### config.mk
export PLATFORM = ihp-sg13g2
export DESIGN_NAME = my_logic_alu
export DESIGN_NICKNAME = d
export VERILOG_FILES = /design/src/rtl/my_logic_alu_pkg.sv /design/src/rtl/my_logic_alu_lane.sv /design/src/rtl/my_logic_alu.sv
export SDC_FILE = /design/constraint.sdc
export NUM_CORES = 1
export LEC_CHECK = 0
export BUFFER_PORTS_ARGS = -buffer_cell sg13g2_buf_2
export CAP_MARGIN = 30
export CORE_MARGIN = 20
export CORE_UTILIZATION = 49
export DETAILED_ROUTE_END_ITERATION = 8
export GPL_TIMING_DRIVEN = 0
export PLACE_DENSITY = 0.77
export SYNTH_ARGS = -nofsm -noshare
export SYNTH_HDL_FRONTEND = slang
export SYNTH_SLANG_ARGS = --single-unit
### constraint.sdc
create_clock -name clock_in -period 0.9 [get_ports clock_in]
set_input_delay 0.18 -clock clock_in [delete_from_list [all_inputs] [get_ports clock_in]]
set_output_delay 0.18 -clock clock_in [all_outputs]
set_load 0.02 [all_outputs]
### src/rtl/my_logic_alu_pkg.sv
// Shared types and helpers for the multi-lane logic/arithmetic unit.
// Op encoding is fixed; codes 6 and 7 are reserved and flagged as errors.
package my_logic_alu_pkg;

   localparam int OP_W = 3;

   typedef enum logic [OP_W-1:0] {
      OP_AND  = 3'd0,
      OP_OR   = 3'd1,
      OP_XOR  = 3'd2,
      OP_NAND = 3'd3,
      OP_ADD  = 3'd4,
      OP_SUB  = 3'd5
   } op_t;

   function automatic logic is_legal_op(input logic [OP_W-1:0] op);
      return (op <= OP_W'(OP_SUB));
   endfunction

endpackage

### src/rtl/my_logic_alu_lane.sv
// One combinational lane: WIDTH-bit operands in, WIDTH+1-bit result out.
// The extra MSB carries the add carry-out or the subtract borrow.
module my_logic_alu_lane
   import my_logic_alu_pkg::*;
#(
   parameter int INPUT_WIDTH = 1
) (
   input  logic [OP_W-1:0]        op,
   input  logic [INPUT_WIDTH-1:0] a,
   input  logic [INPUT_WIDTH-1:0] b,
   output logic [INPUT_WIDTH:0]   r
);

   always_comb begin
      r = '0;
      case (op)
         OP_AND:  r = {1'b0, a & b};
         OP_OR:   r = {1'b0, a | b};
         OP_XOR:  r = {1'b0, a ^ b};
         OP_NAND: r = {1'b0, ~(a & b)};
         OP_ADD:  r = {1'b0, a} + {1'b0, b};
         // Wraps modulo 2^(W+1), so the MSB is set exactly when a < b.
         OP_SUB:  r = {1'b0, a} - {1'b0, b};
         default: r = '0;
      endcase
   end

endmodule

### src/rtl/my_logic_alu.sv
// Two-stage valid/ready pipeline around NUM_CH parallel ALU lanes:
// S1 holds operands and op, S2 holds the computed result and error flag.
module my_logic_alu
   import my_logic_alu_pkg::*;
#(
   parameter int INPUT_WIDTH = 1,
   parameter int NUM_CH      = 1,
   parameter int CNT_WIDTH   = 16
) (
   input  logic                                clock_in,
   input  logic                                reset_in,
   input  logic [OP_W-1:0]                     op_in,
   input  logic [NUM_CH*INPUT_WIDTH-1:0]       a_in,
   input  logic [NUM_CH*INPUT_WIDTH-1:0]       b_in,
   input  logic                                in_valid_in,
   output logic                                in_ready_out,
   output logic [NUM_CH*(INPUT_WIDTH+1)-1:0]   c_out,
   output logic                                err_out,
   output logic                                out_valid_out,
   input  logic                                out_ready_in,
   output logic [CNT_WIDTH-1:0]                count_out
);

   localparam int LW = INPUT_WIDTH + 1;

   typedef logic [NUM_CH-1:0][INPUT_WIDTH-1:0] opnd_t;
   typedef logic [NUM_CH-1:0][LW-1:0]          res_t;

   logic              s1_valid_q, s1_valid_d;
   logic [OP_W-1:0]   s1_op_q, s1_op_d;
   opnd_t             s1_a_q, s1_a_d;
   opnd_t             s1_b_q, s1_b_d;

   logic              out_valid_q, out_valid_d;
   res_t              c_q, c_d;
   logic              err_q, err_d;
   logic [CNT_WIDTH-1:0] cnt_q, cnt_d;

   res_t              lane_r;
   logic              s1_adv, s2_adv;
   logic              in_xfer, out_xfer;

   for (genvar k = 0; k < NUM_CH; k++) begin : g_lane
      my_logic_alu_lane #(
         .INPUT_WIDTH(INPUT_WIDTH)
      ) u_lane (
         .op (s1_op_q),
         .a  (s1_a_q[k]),
         .b  (s1_b_q[k]),
         .r  (lane_r[k])
      );
   end

   // Ready is derived only from pipeline state and the consumer's ready,
   // never from in_valid_in, so upstream sees no combinational loop.
   assign s2_adv       = !out_valid_q || out_ready_in;
   assign s1_adv       = s2_adv;
   assign in_ready_out = !s1_valid_q || s1_adv;
   assign in_xfer      = in_valid_in && in_ready_out;
   assign out_xfer     = out_valid_q && out_ready_in;

   always_comb begin
      s1_valid_d  = s1_valid_q;
      s1_op_d     = s1_op_q;
      s1_a_d      = s1_a_q;
      s1_b_d      = s1_b_q;
      out_valid_d = out_valid_q;
      c_d         = c_q;
      err_d       = err_q;
      cnt_d       = cnt_q;

      if (in_ready_out) begin
         s1_valid_d = in_valid_in;
      end
      if (in_xfer) begin
         s1_op_d = op_in;
         s1_a_d  = a_in;
         s1_b_d  = b_in;
      end

      if (s2_adv) begin
         out_valid_d = s1_valid_q;
         c_d         = s1_valid_q ? lane_r : '0;
         err_d       = s1_valid_q && !is_legal_op(s1_op_q);
      end

      if (out_xfer) begin
         cnt_d = cnt_q + CNT_WIDTH'(1);
      end
   end

   always_ff @(posedge clock_in) begin
      if (reset_in) begin
         s1_valid_q  <= 1'b0;
         s1_op_q     <= '0;
         s1_a_q      <= '0;
         s1_b_q      <= '0;
         out_valid_q <= 1'b0;
         c_q         <= '0;
         err_q       <= 1'b0;
         cnt_q       <= '0;
      end else begin
         s1_valid_q  <= s1_valid_d;
         s1_op_q     <= s1_op_d;
         s1_a_q      <= s1_a_d;
         s1_b_q      <= s1_b_d;
         out_valid_q <= out_valid_d;
         c_q         <= c_d;
         err_q       <= err_d;
         cnt_q       <= cnt_d;
      end
   end

   assign c_out         = c_q;
   assign err_out       = err_q;
   assign out_valid_out = out_valid_q;
   assign count_out     = cnt_q;

endmodule
Word-level counts from Yosys, hierarchy flattened --
Cells that the tools add are included.
Word-level totals: output and inout port bits 21, register bits after elaboration 26
Operators by class: bitwise gates (word level) 4, add/subtract/negate cells 3, multiplexer cells 2, reductions and logical operators 9, equal/unequal tests 5, magnitude comparators 1
Operators by type and width (count):
- $add A16 B1 Y16 const B | 1
- $pmux W2 S6 | 1
- $eq A3 B2 Y1 const B | 2
- $eq A3 B3 Y1 const B | 2
- $eq A3 B1 Y1 const B | 1
- $le A3 B3 Y1 const B | 1
- $logic_and A1 B1 Y1 | 3
- $logic_not A1 Y1 | 3
- $logic_not A3 Y1 | 1
- $add A1 B1 Y2 | 1
- $logic_or A1 B1 Y1 | 2
- $mux W2 | 1
- $sub A1 B1 Y2 | 1
- $and A1 B1 Y1 | 1
- $not A1 Y1 | 1
- $or A1 B1 Y1 | 1
- $xor A1 B1 Y1 | 1

Longest topological paths before layout --
Gate-level depths: netlist of the first run.
depth after elaboration 4, depth in mapped cells 5, mapped depth without buffers 4

Modules after synthesis --
Synthesis of the first run repeated with hierarchy kept, for this count alone.
Second synthesis, totals: cell total of the unflattened synthesis 136, area, all modules 2364.2 um2
Modules (own cells, without submodules):
- my_logic_alu | seq. area each 1273.7 um2, area an instance 2262.6 um2, cells each 126, times used 1
- my_logic_alu_lane | seq. area each 0.0 um2, area an instance 101.6 um2, cells each 10, times used 1

Worst setup path after synthesis of the first run --
OpenSTA, ideal clock, no wires.
kind flip-flop to flip-flop, start point register cnt_q[5], in the netlist count_out[5], end point register cnt_q[15], in the netlist count_out[15], setup time 0.125 ns, path buffers 0, data arrival time 0.932 ns, slack -0.157 ns, stages on the path, launching flop included 5, path through dfrbpq_1 -> nand4_1 -> or4_1 -> o21ai_1 -> a21oi_1
On the way: longest elaborated chain between the ends 1
RTL lines:
- start, declared | line my_logic_alu.sv:37 | logic [CNT_WIDTH-1:0] cnt_q, cnt_d;
- start signal, assigned | line my_logic_alu.sv:110 | cnt_q <= cnt_d;
- $add A16 B1 Y16 | line my_logic_alu.sv:88 | cnt_d = cnt_q + CNT_WIDTH'(1);
Every way passes these cells. A chain may end at the register's enable or synchronous reset.

Worst setup path after layout of the first run --
start point register out_valid_q, in the netlist out_valid_out, end point register cnt_q[9], in the netlist count_out[9]
On the way: longest elaborated chain between the ends 1
RTL lines:
- start, declared | line my_logic_alu.sv:34 | logic out_valid_q, out_valid_d;
- start signal, assigned | line my_logic_alu.sv:107 | out_valid_q <= out_valid_d;
- $logic_and A1 B1 Y1 | line my_logic_alu.sv:60 | assign out_xfer = out_valid_q && out_ready_in;
Every way passes these cells.

==> summary.txt, run 1 <==
Pwr
  – Switching Fraction: 15.8%
  – Register share of total power: 76.3%
  – Comb power frac: 5.3%
  – Leakage power: 85.4 nW
  – Internal power: 0.00175 W
  – Clk pwr share: 18.4%
  – VDD IR max: 5.15 mV
  – Net switching power: 0.000328 W
  – Pwr dens: 599 mW/mm^2

Status
  – Failing checks: negative setup slack
  – Status: finished, violations left

Finish
  – Footprint of the multi-input gates: 0.00109 sq mm
  – Layout net count: 248
  – Post-route insts no fill: 240
  – Area grow syn2layout: 46.9%
  – Fillers: 171
  – Inserted Diodes: 0
  – FF+latch area: 0.00130 sq mm
  – Fraction of layout cells with a size suffix above 1: 35.4%

Synthesis
  – Post-Syn Instances: 141
  – Area leader, netlist: dfrbpq_1
  – Synth top area share: 54.0%
  – Sequential share of the synthesized area: 54.0%
  – #FFs+latches synth: 26
  – Yosys cell types: 22
  – Top post-synthesis cells by area: dfrbpq_1, xnor2_1, nor2_1
  – Most used DFF post-synth: dfrbpq_1
  – Synth Area per Inst: 16.7 sq um
  – Most numerous cell in the Yosys netlist: dfrbpq_1
  – Ys Warns: 1
  – Synth top cells by count: dfrbpq_1, nor2_1, xnor2_1
  – Mapped cell area: 0.00236 sq mm

STA
  – Worst slew margin: 92.8%
  – Worst setup margin: -0.119 ns
  – Post-route clock period utilization: 113%
  – # setup viols final: 16
  – Min Hold Slack: 0.146 ns
  – Skew final: 0.00764 ns
  – Max-fanout violation count: 0
  – Worst slew pin tran: 0.181 ns
  – Pins over their slew limit: 0
  – Maximum clock frequency: 981 MHz
  – RSZ-0062 raised after global routing: yes
  – Minimum clock period: 1.02 ns
  – Final hold vios: 0
  – Final setup TNS: -1.12 ns

CTS
  – CTS tree: built
  – CTS root buf: buf_2
  – Worst-Skew Late Latency: 0.21 ns
  – Clock sink count: 26
  – Clock Tree Buf Depth: 2
  – Num CTS Buffers: 5
  – H-tree levels: 2
  – Clk slew on worst S/H paths: 0.08 ns

Critical path
  – Crit path DAT: 1.10 ns
  – Worst Setup SP: out_valid_out$_SDFFE_PP0P_
  – Crit end category: register
  – Max stage delay cell, worst path: dfrbpq_2
  – Crit-path cells: nand4_1, buf_4, buf_1, buf_8, nor3_2, xnor2_1, nor2_1
  – Worst path max stage delay: 0.22 ns
  – Highest fanout seen on the critical path: 3
  – CP top delay family: simple AND/OR/NAND/NOR gates
  – WP buf/inv: 3
  – FF-to-FF Start: out_valid_out$_SDFFE_PP0P_
  – Setup crit start kind: register
  – Critical Path RT: 0.98 ns
  – WS Path Type: register to register

Global routing
  – Initial antenna violation count: 0
  – First-pass GRT wire length: 8.08 mm
  – Remaining global-route overflow: 0
  – Largest net degree at the start of global routing: 9
  – Global Route Usage Sum: 5.95%
  – Vias in the first global route: 1269

Route
  – Via count: 1279
  – Final wirelength: 5.40 mm
  – DRT iter0 DRCs: 89
  – Wire length per cell: 22.5 um
  – Drt via density: 5.33
  – Residual DRC: 0
  – First drt pass iteration count: 4
  – Post-route ant nets: 0

Die
  – CORE AREA: 0.00444 sq mm
  – Tap Cells: 0
  – Die width: 109 um
  – Die area: 0.0120 sq mm
  – Initial Util: 53.1%
  – Vert. Die Dim: 109 um
  – I/O pin count: 30
  – Row count: 17

Placement
  – Detail Placement HPWL: 3.38 mm
  – GPL Wtd Cong: 0.511
  – Pre-CTS WS: -0.469 ns
  – PortBufs: 28
  – Dpl cells: 199

Hold path
  – Worst hold path type: input pin to register
  – Hold Startpoint: op_in[2]

Run
  – # Max-Cap Violations: 0
## final timing paths
kind	slack, ns	end	cells past startpoint
worst max-delay path	-0.12	count_out[9]$_SDFFE_PP0P_	7
worst min register to register	0.31	c_out[0]$_SDFFE_PP0P_	2
worst max register to register	-0.12	count_out[9]$_SDFFE_PP0P_	7
worst min-delay path	0.15	s1_op_q[2]$_SDFFE_PP0P_	3
## worst reg2reg max path, stage by stage, from the launching register on
cell and delay, ns:
dfrbpq_2 0.22, nand4_1 0.13, buf_4 0.13, buf_1 0.09
buf_8 0.08, nor3_2 0.10, xnor2_1 0.08, nor2_1 0.07
## sequential cells by signal, summed over array words and instances, names as in the netlist
name and flops:
s1_op_q 3, out_valid_out 1, c_out 2, s1_valid_q 1, s1_b_q 1, s1_a_q 1, err_out 1, count_out 16
## power by group through the flow
stage                     sequential (W)  clock (W)  combinational [W]
final                            0.00158   0.000381           0.000110
after global routing             0.00158   0.000437           0.000123
after CTS                        0.00158   0.000388          0.0000911
after detailed placement         0.00162          0          0.0000852
after global placement           0.00162          0          0.0000801
after floorplan                  0.00162          0          0.0000525
## logic make-up (layout without fill, tap and decap cells)
| logic type | Yosys count | count (layout) | synth area share (%) |
|---|---|---|---|
| simple gates | 68 | 68 | 25.1 |
| flops | 26 | 26 | 54.0 |
| buf+inv | 16 | 90 | 5.47 |
| compound gates | 15 | 15 | 5.85 |
| xor+xnor | 15 | 15 | 9.24 |
| other cells | 1 | 26 | 0.308 |
## stage by stage
step	power, W	utilization [%]	cell area, sq um
floorplan	0.00167	-	2560
global placement	0.00170	63.3	2810
detailed placement	0.00170	64.1	2850
CTS	0.00206	71.7	3180
global route	0.00214	77.9	3460
finish	0.00207	77.9	3460
## placed cells by master, fill, tap and decap left out, types with 5 or more instances in the layout
cell type | synthesis | final
nor2_1 | 21 | 20
nand4_1 | 5 | 5
a21oi_1 | 10 | 8
buf_1 | 3 | 28
nand3_1 | 9 | 9
xnor2_1 | 13 | 13
nor4_2 | 0 | 7
tiehi | 1 | 26
dfrbpq_1 | 26 | 12
nand2_2 | 0 | 6
dfrbpq_2 | 0 | 14
buf_2 | 0 | 38
buf_8 | 1 | 7
inv_1 | 10 | 12
nand2_1 | 12 | 6
## routing by layer
metal   up-vias  global-route usage, %  share of wire (%)  wire, um
Metal5        -                      0                  0         0
Metal4        0                  0.318                4.8       259
Metal1      664                      -                  -         -
Metal3       44                   8.40                 40      2180
Metal2      571                   16.2                 55      2970
## what timing repair did
action | in CTS | in global routing
hold buffers | 0 | 0
pin swaps | 14 | 25
setup buffers | 15 | 19
hold endpoints to repair | 0 | 0
endpoints found under the setup margin | 15 | 23
gates resized for setup | 24 | 24
## area by class of cell
cell class	count	area share [%]
flip-flops and latches	26	37.5
tie cells	26	5.45
clock inverters	2	0.314
repair buffers	66	19.9
multi-input cells	98	31.6
plain buffers	6	2.20
clock buffers	6	1.52
inverters	10	1.57
Note: power is estimated with default switching activity, not from simulation.
==> run 2, diff against run 1 <==
--- a/config.mk
+++ b/config.mk
@@ -14,4 +14,5 @@
 export PLACE_DENSITY = 0.77
 export SYNTH_ARGS = -nofsm -noshare
 export SYNTH_HDL_FRONTEND = slang
+export SYNTH_HIERARCHICAL = 1
 export SYNTH_SLANG_ARGS = --single-unit
==> summary.txt, run 2 <==
Critical path
  – Crit path DAT: 1.07 ns (-0.03 ns)
  – Worst path max stage delay: 0.21 ns (about the same)
  – Max stage delay cell, worst path: dfrbpq_2
  – Crit-path cells: and4_1, nand4_1, buf_4, buf_1, o21ai_1, a21oi_1
  – Reg2Reg Setup Slack: -0.07 ns (+0.05 ns)
  – Crit end category: register
  – Highest fanout seen on the critical path: 7 (+4)
  – WS Path Type: register to register
  – Setup crit start kind: register
  – Critical Path RT: 0.99 ns (about the same)

Die
  – Row count: 17 (unchanged)
  – Tap Cells: 0 (unchanged)
  – Die area: 0.0120 sq mm (+0.19%)
  – Initial Util: 53.2% (+0.16 points)
  – I/O pin count: 30 (unchanged)
  – Vert. Die Dim: 109 um (about the same)
  – CORE AREA: 0.00444 sq mm (unchanged)
  – Die width: 109 um (about the same)

Synthesis
  – Post-Syn Instances: 136 (-3.5%)
  – Synth top cells by count: dfrbpq_1, nand2_1, a21oi_1
  – Area leader, netlist: dfrbpq_1
  – Most used DFF post-synth: dfrbpq_1
  – Synth top area share: 53.9% (-0.17 points)
  – Sequential share of the synthesized area: 53.9% (-0.17 points)
  – Mapped cell area: 0.00236 sq mm (+0.31%)
  – #FFs+latches synth: 26 (unchanged)
  – Ys Warns: 4 (+3)
  – Yosys cell types: 28 (+27%)
  – Synth Area per Inst: 17.4 sq um (+4.0%)
  – Top post-synthesis cells by area: dfrbpq_1, a21oi_1, nand3_1
  – Most numerous cell in the Yosys netlist: dfrbpq_1

Placement
  – GPL Wtd Cong: 0.516 (+1.0%)
  – Placed Area: 0.00283 sq mm (-0.51%)
  – PortBufs: 28 (unchanged)
  – Detail Placement HPWL: 3.26 mm (-3.5%)

Route
  – Wire length per cell: 21.2 um (-5.9%)
  – Via count: 1195 (-6.6%)
  – Residual DRC: 0 (unchanged)
  – Final wirelength: 4.89 mm (-9.4%)
  – First drt pass iteration count: 4 (unchanged)
  – Drt via density: 5.17 (-2.9%)
  – Post-route ant nets: 0 (unchanged)
  – DRT iter0 DRCs: 58 (-35%)

Run
  – # Max-Cap Violations: 0 (unchanged)

STA
  – Worst slew pin tran: 0.186 ns (+0.00550 ns)
  – Max-fanout violation count: 0 (unchanged)
  – Post-route clock period utilization: 108% (-5.2 points)
  – Skew final: 0.00800 ns (+0.000361 ns)
  – # setup viols final: 16 (unchanged)
  – Minimum clock period: 0.973 ns (-0.0468 ns)
  – Worst setup margin: -0.0727 ns (+0.0468 ns)
  – RSZ-0062 raised after global routing: yes
  – Worst slew margin: 92.6% (-0.22 points)
  – Final hold vios: 0 (unchanged)
  – Maximum clock frequency: 1030 MHz (+4.8%)
  – Min Hold Slack: 0.136 ns (-0.00959 ns)
  – Pins over their slew limit: 0 (unchanged)

Status
  – Status: finished, violations left
  – Failing checks: negative setup slack

Global routing
  – Largest net degree at the start of global routing: 9 (unchanged)
  – Remaining global-route overflow: 0 (unchanged)
  – Vias in the first global route: 1181 (-6.9%)
  – Global Route Usage Sum: 5.58% (-0.37 points)
  – Initial antenna violation count: 0 (unchanged)
  – First-pass GRT wire length: 7.49 mm (-7.3%)

Pwr
  – Pwr dens: 645 mW/mm^2 (+7.6%)
  – VDD IR max: 4.12 mV (-20%)
  – Leakage power: 92.3 nW (+8.1%)

CTS
  – Num CTS Buffers: 5 (unchanged)
  – CTS root buf: buf_2
  – Clock sink count: 26 (unchanged)
  – Clock Tree Buf Depth: 2 (unchanged)
  – CTS tree: built
  – Clk slew on worst S/H paths: 0.08 ns (about the same)
  – Worst-Skew Late Latency: 0.21 ns (about the same)
  – H-tree levels: 2 (unchanged)
  – Number of hold buffers added after cts: 0 (unchanged)

Finish
  – Inserted Diodes: 0 (unchanged)
  – Commonest cells after routing, fill and taps aside: buf_2, buf_1, tiehi
  – Most common cell after layout, fill and taps aside: buf_2
  – Fraction of layout cells with a size suffix above 1: 29.4% (-6.0 points)
  – Max FFs per register: 16 (unchanged)
  – Final Cell Area: 0.00322 sq mm (-7.0%)
  – Area grow syn2layout: 36.1%
  – Layout net count: 239 (-3.6%)
  – Final core occ: 72.5% (-5.5 points)

Hold path
  – Worst hold path type: input pin to register
==> run 2: cells by family (layout without fill, tap and decap cells) <==
group,after synthesis,after routing,share of synthesized area [%]
XOR/XNOR,12,12,7.37
other,1,26,0.307
AO/OA/AOI/OAI,22,22,8.83
buffers and inverters,10,80,3.76
AND/OR/NAND/NOR,64,64,25.1
flip-flops,26,26,53.9
multiplexers,1,1,0.767
==> run 2: stage by stage <==
step                      setup WS (ns)  TNS, ns  instances  power (W)
after global routing             -0.142    -1.93        231    0.00213
after floorplan                 -0.0966   -0.354        161    0.00167
final                           -0.0727   -0.524        231    0.00208
after global placement           -0.212    -1.34        189    0.00170
after detailed placement         -0.218    -1.67        192    0.00170
after CTS                        -0.103   -0.659        219    0.00207
==> run 2: path summary, 6_finish.rpt <==
check,to,from,cells after the start
setup / recovery,count_out[10]$_SDFFE_PP0P_,count_out[1]$_SDFFE_PP0P_,6
hold reg to reg,err_out$_SDFFE_PP0P_,err_out$_SDFFE_PP0P_,2
setup reg to reg,count_out[10]$_SDFFE_PP0P_,count_out[1]$_SDFFE_PP0P_,6
hold / removal,s1_op_q[2]$_SDFFE_PP0P_,op_in[2],3
==> run 2: final cells by class <==
cell class | instances | area (sq um)
inverter | 4 | 21.8
clock inverter | 2 | 10.9
fill | 218 | 1220
sequential | 26 | 1310
timing repair buffer | 63 | 564
buffer | 5 | 45.4
multi-input combinational | 99 | 1030
tie | 26 | 189
clock buffer | 6 | 52.6
==> run 2: power breakdown <==
part / total (W) / switching [W] / internal, W
logic: 0.000115 / 0.0000684 / 0.0000468
clock network: 0.000376 / 0.000245 / 0.000131
registers: 0.00158 / 0.0000111 / 0.00157
total: 0.00208 / 0.000324 / 0.00175
==> run 2: critical path, delay by kind of cell (launching register included) <==
kind | cells | cell delay [ns]
flip-flops | 1 | 0.21
AND/OR/NAND/NOR | 2 | 0.31
buffers and inverters | 2 | 0.19
AO/OA/AOI/OAI | 2 | 0.17
==> run 2: repair_timing <==
item | 4_1_cts | 5_1_grt
cloned | 0 | 0
endpoints found under the setup margin | 10 | 23
setup buffers | 19 | 14
resized for setup | 16 | 10
pin swaps | 14 | 11
==> run 2: routing by layer <==
layer	routed length (um)	track usage, %
Metal2	2900	15.9
Metal3	1810	7.53
Metal4	179	0
Metal5	0	0
==> run 3, diff against run 2 <==
--- a/config.mk
+++ b/config.mk
@@ -6,12 +6,11 @@
 export NUM_CORES = 1
 export LEC_CHECK = 0
 export BUFFER_PORTS_ARGS = -buffer_cell sg13g2_buf_2
-export CAP_MARGIN = 30
+export CAP_MARGIN = 20
 export CORE_MARGIN = 20
-export CORE_UTILIZATION = 49
+export CORE_UTILIZATION = 30
 export DETAILED_ROUTE_END_ITERATION = 8
 export GPL_TIMING_DRIVEN = 0
-export PLACE_DENSITY = 0.77
 export SYNTH_ARGS = -nofsm -noshare
 export SYNTH_HDL_FRONTEND = slang
 export SYNTH_HIERARCHICAL = 1
==> summary.txt, run 3 (synthesis gave the netlist of run 2 again) <==
Placement
  – PortBufs: 28 (unchanged)
  – GPL Wtd Cong: 0.480 (-7.0%)
  – Detail Placement HPWL: 3.21 mm (-1.6%)

Hold path
  – Worst hold path type: input pin to register
  – Worst hold path depth: 2 (-1)
  – Hold Startpoint: reset_in
  – Worst Hold Endpoint: err_out$_SDFFE_PP0P_

Route
  – Final wirelength: 4.53 mm (-7.4%)
  – Residual DRC: 0 (unchanged)
  – Via count: 1110 (-7.1%)
  – Post-route ant nets: 0 (unchanged)
  – Metal3 Routed Length: 1.85 mm (+2.2%)
  – DRT iter0 DRCs: 52 (-10%)
  – Drt via density: 5.02 (-2.9%)
  – Wire length per cell: 20.5 um (-3.2%)
  – First drt pass iteration count: 2 (-2)
  – Metal4 WL post-DR: 26 um (-85%)
  – Wl on Metal2: 2.66 mm (-8.5%)

Die
  – Vert. Die Dim: 129 um (+18%)
  – Row count: 22 (+5)
  – I/O pin count: 30 (unchanged)
  – Die width: 129 um (+18%)
  – Initial Util: 32.2% (-21 points)
  – Die area: 0.0166 sq mm (+38%)
  – Tap Cells: 0 (unchanged)
  – CORE AREA: 0.00734 sq mm (+65%)

Global routing
  – Largest net degree at the start of global routing: 9 (unchanged)
  – Global Route Usage Sum: 3.76% (-1.8 points)
  – First-pass GRT wire length: 6.87 mm (-8.3%)
  – Remaining global-route overflow: 0 (unchanged)
  – Vias in the first global route: 1130 (-4.3%)
  – Initial antenna violation count: 0 (unchanged)

Status
  – Status: finished, violations left
  – Failing checks: negative setup slack

CTS
  – CTS root buf: buf_4
  – Worst-Skew Late Latency: 0.19 ns (-0.02 ns)
  – Num CTS Buffers: 5 (unchanged)
  – CTS tree: built
  – Clk slew on worst S/H paths: 0.05 ns (-0.03 ns)
  – Clock sink count: 26 (unchanged)
  – Clock Tree Buf Depth: 2 (unchanged)
  – H-tree levels: 2 (unchanged)

STA
  – Worst slew pin tran: 0.190 ns (+0.00342 ns)
  – Worst slew margin: 92.4% (-0.14 points)
  – Worst setup margin: -0.123 ns (-0.0500 ns)
  – Skew final: 0.00221 ns (-0.00579 ns)
  – Final hold vios: 0 (unchanged)
  – Max-fanout violation count: 0 (unchanged)
  – Maximum clock frequency: 978 MHz (-4.9%)
  – Post-route clock period utilization: 114% (+5.6 points)
  – Minimum clock period: 1.02 ns (+0.0500 ns)
  – Min Hold Slack: 0.130 ns (-0.00582 ns)
  – Pins over their slew limit: 0 (unchanged)
  – RSZ-0062 raised after global routing: yes
  – Final setup TNS: -0.732 ns (-0.208 ns)
  – # setup viols final: 11 (-5)

Finish
  – Layout net count: 229 (-4.2%)
  – Fillers: 471 (+120%)
  – Footprint of the multi-input gates: 0.00102 sq mm (-0.71%)
  – Commonest cells after routing, fill and taps aside: buf_2, tiehi, buf_1
  – FF+latch area: 0.00130 sq mm (-0.14%)
  – Most common cell after layout, fill and taps aside: buf_2
  – Fraction of layout cells with a size suffix above 1: 29.4% (about the same)
  – Area grow syn2layout: 34.2%
  – Max FFs per register: 16 (unchanged)
  – Inserted Diodes: 0 (unchanged)

Critical path
  – Crit-path cells: and4_1, buf_8, nand4_1, buf_4, or3_1, a21oi_1
  – FF-to-FF Start: count_out[1]$_SDFFE_PP0P_
  – Highest fanout seen on the critical path: 7 (unchanged)
  – Reg2Reg Setup Slack: -0.12 ns (-0.05 ns)
  – WP buf/inv: 2 (unchanged)
  – CP top delay family: simple AND/OR/NAND/NOR gates
  – Worst path max stage delay: 0.21 ns (about the same)
  – Critical Path RT: 0.97 ns (-0.02 ns)
  – R2R depth: 6 (unchanged)
  – Crit path DAT: 1.09 ns (+0.02 ns)
  – Setup crit start kind: register
  – Max stage delay cell, worst path: dfrbpq_2
  – Crit end category: register
  – WS Path Type: register to register
  – Worst flop-to-flop path endpoint: count_out[12]$_SDFFE_PP0P_

Pwr
  – Leakage power: 271 nW (+190%)
  – Power Total: 0.00218 W (+5.1%)
  – Pwr dens: 687 mW/mm^2 (+6.6%)
  – VDD IR max: 4.59 mV (+11%)

Run
  – # Max-Cap Violations: 0 (unchanged)
==> run 3: worst register-to-register path, stage delays in order (launching register included) <==
cell      delay [ns]
dfrbpq_2        0.21
and4_1          0.18
buf_8           0.08
nand4_1         0.11
buf_4           0.13
or3_1           0.13
a21oi_1         0.06
==> run 3: area by class of cell <==
| type | instances | share of cell area, % |
|---|---|---|
| Buffer | 6 | 2.34 |
| Clock buffer | 6 | 2.52 |
| Clock inverter | 2 | 0.343 |
| Inverter | 4 | 0.686 |
| Multi-Input combinational cell | 99 | 32.2 |
| Sequential cell | 26 | 41.1 |
| Tie cell | 26 | 5.95 |
| Timing Repair Buffer | 52 | 14.9 |
==> run 3: how the worst max path moves through the flow <==
stage,startpoint,to,slack [ns],cells after the start
floorplan,count_out[1]$_SDFFE_PP0P_,count_out[10]$_SDFFE_PP0P_,-0.1,6
global placement,out_ready_in,count_out[12]$_SDFFE_PP0P_,-0.23,7
detailed placement,out_ready_in,count_out[11]$_SDFFE_PP0P_,-0.21,7
CTS,out_valid_out$_SDFFE_PP0P_,count_out[11]$_SDFFE_PP0P_,-0.09,6
global route,count_out[1]$_SDFFE_PP0P_,count_out[10]$_SDFFE_PP0P_,-0.18,6
finish,count_out[1]$_SDFFE_PP0P_,count_out[12]$_SDFFE_PP0P_,-0.12,6
==> run 3: per-stage QoR <==
step | cell area [sq um] | util (%) | std cells | setup slack (ns)
3_3_place_gp | 2810 | 38.3 | 189 | -0.229
3_5_place_dp | 2830 | 38.6 | 192 | -0.214
5_1_grt | 3170 | 43.2 | 221 | -0.180
2_1_floorplan | 2560 | - | 161 | -0.0966
6_report | 3170 | 43.2 | 221 | -0.123
4_1_cts | 3080 | 41.9 | 214 | -0.0940
==> run 3: power by group <==
group | switching [W] | total (W) | internal [W]
Sequential | 0.0000124 | 0.00160 | 0.00159
Combinational | 0.0000604 | 0.000101 | 0.0000403
Clock | 0.000257 | 0.000482 | 0.000225
Total | 0.000330 | 0.00218 | 0.00185
==> run 3: layer usage <==
layer / part of all wire, % / up-vias / global-route usage (%)
Metal2: 59 / 469 / 9.95
Metal4: 0.57 / 0 / 0
Metal1: - / 633 / -
Metal5: 0 / - / 0
Metal3: 41 / 8 / 5.60
==> run 3: what timing repair did <==
action / CTS / global route
resized for setup: 9 / 12
hold buffers: 0 / 0
pin swaps: 12 / 9
setup endpoints to repair: 9 / 19
gates cloned: 0 / 0
setup buffers: 14 / 7
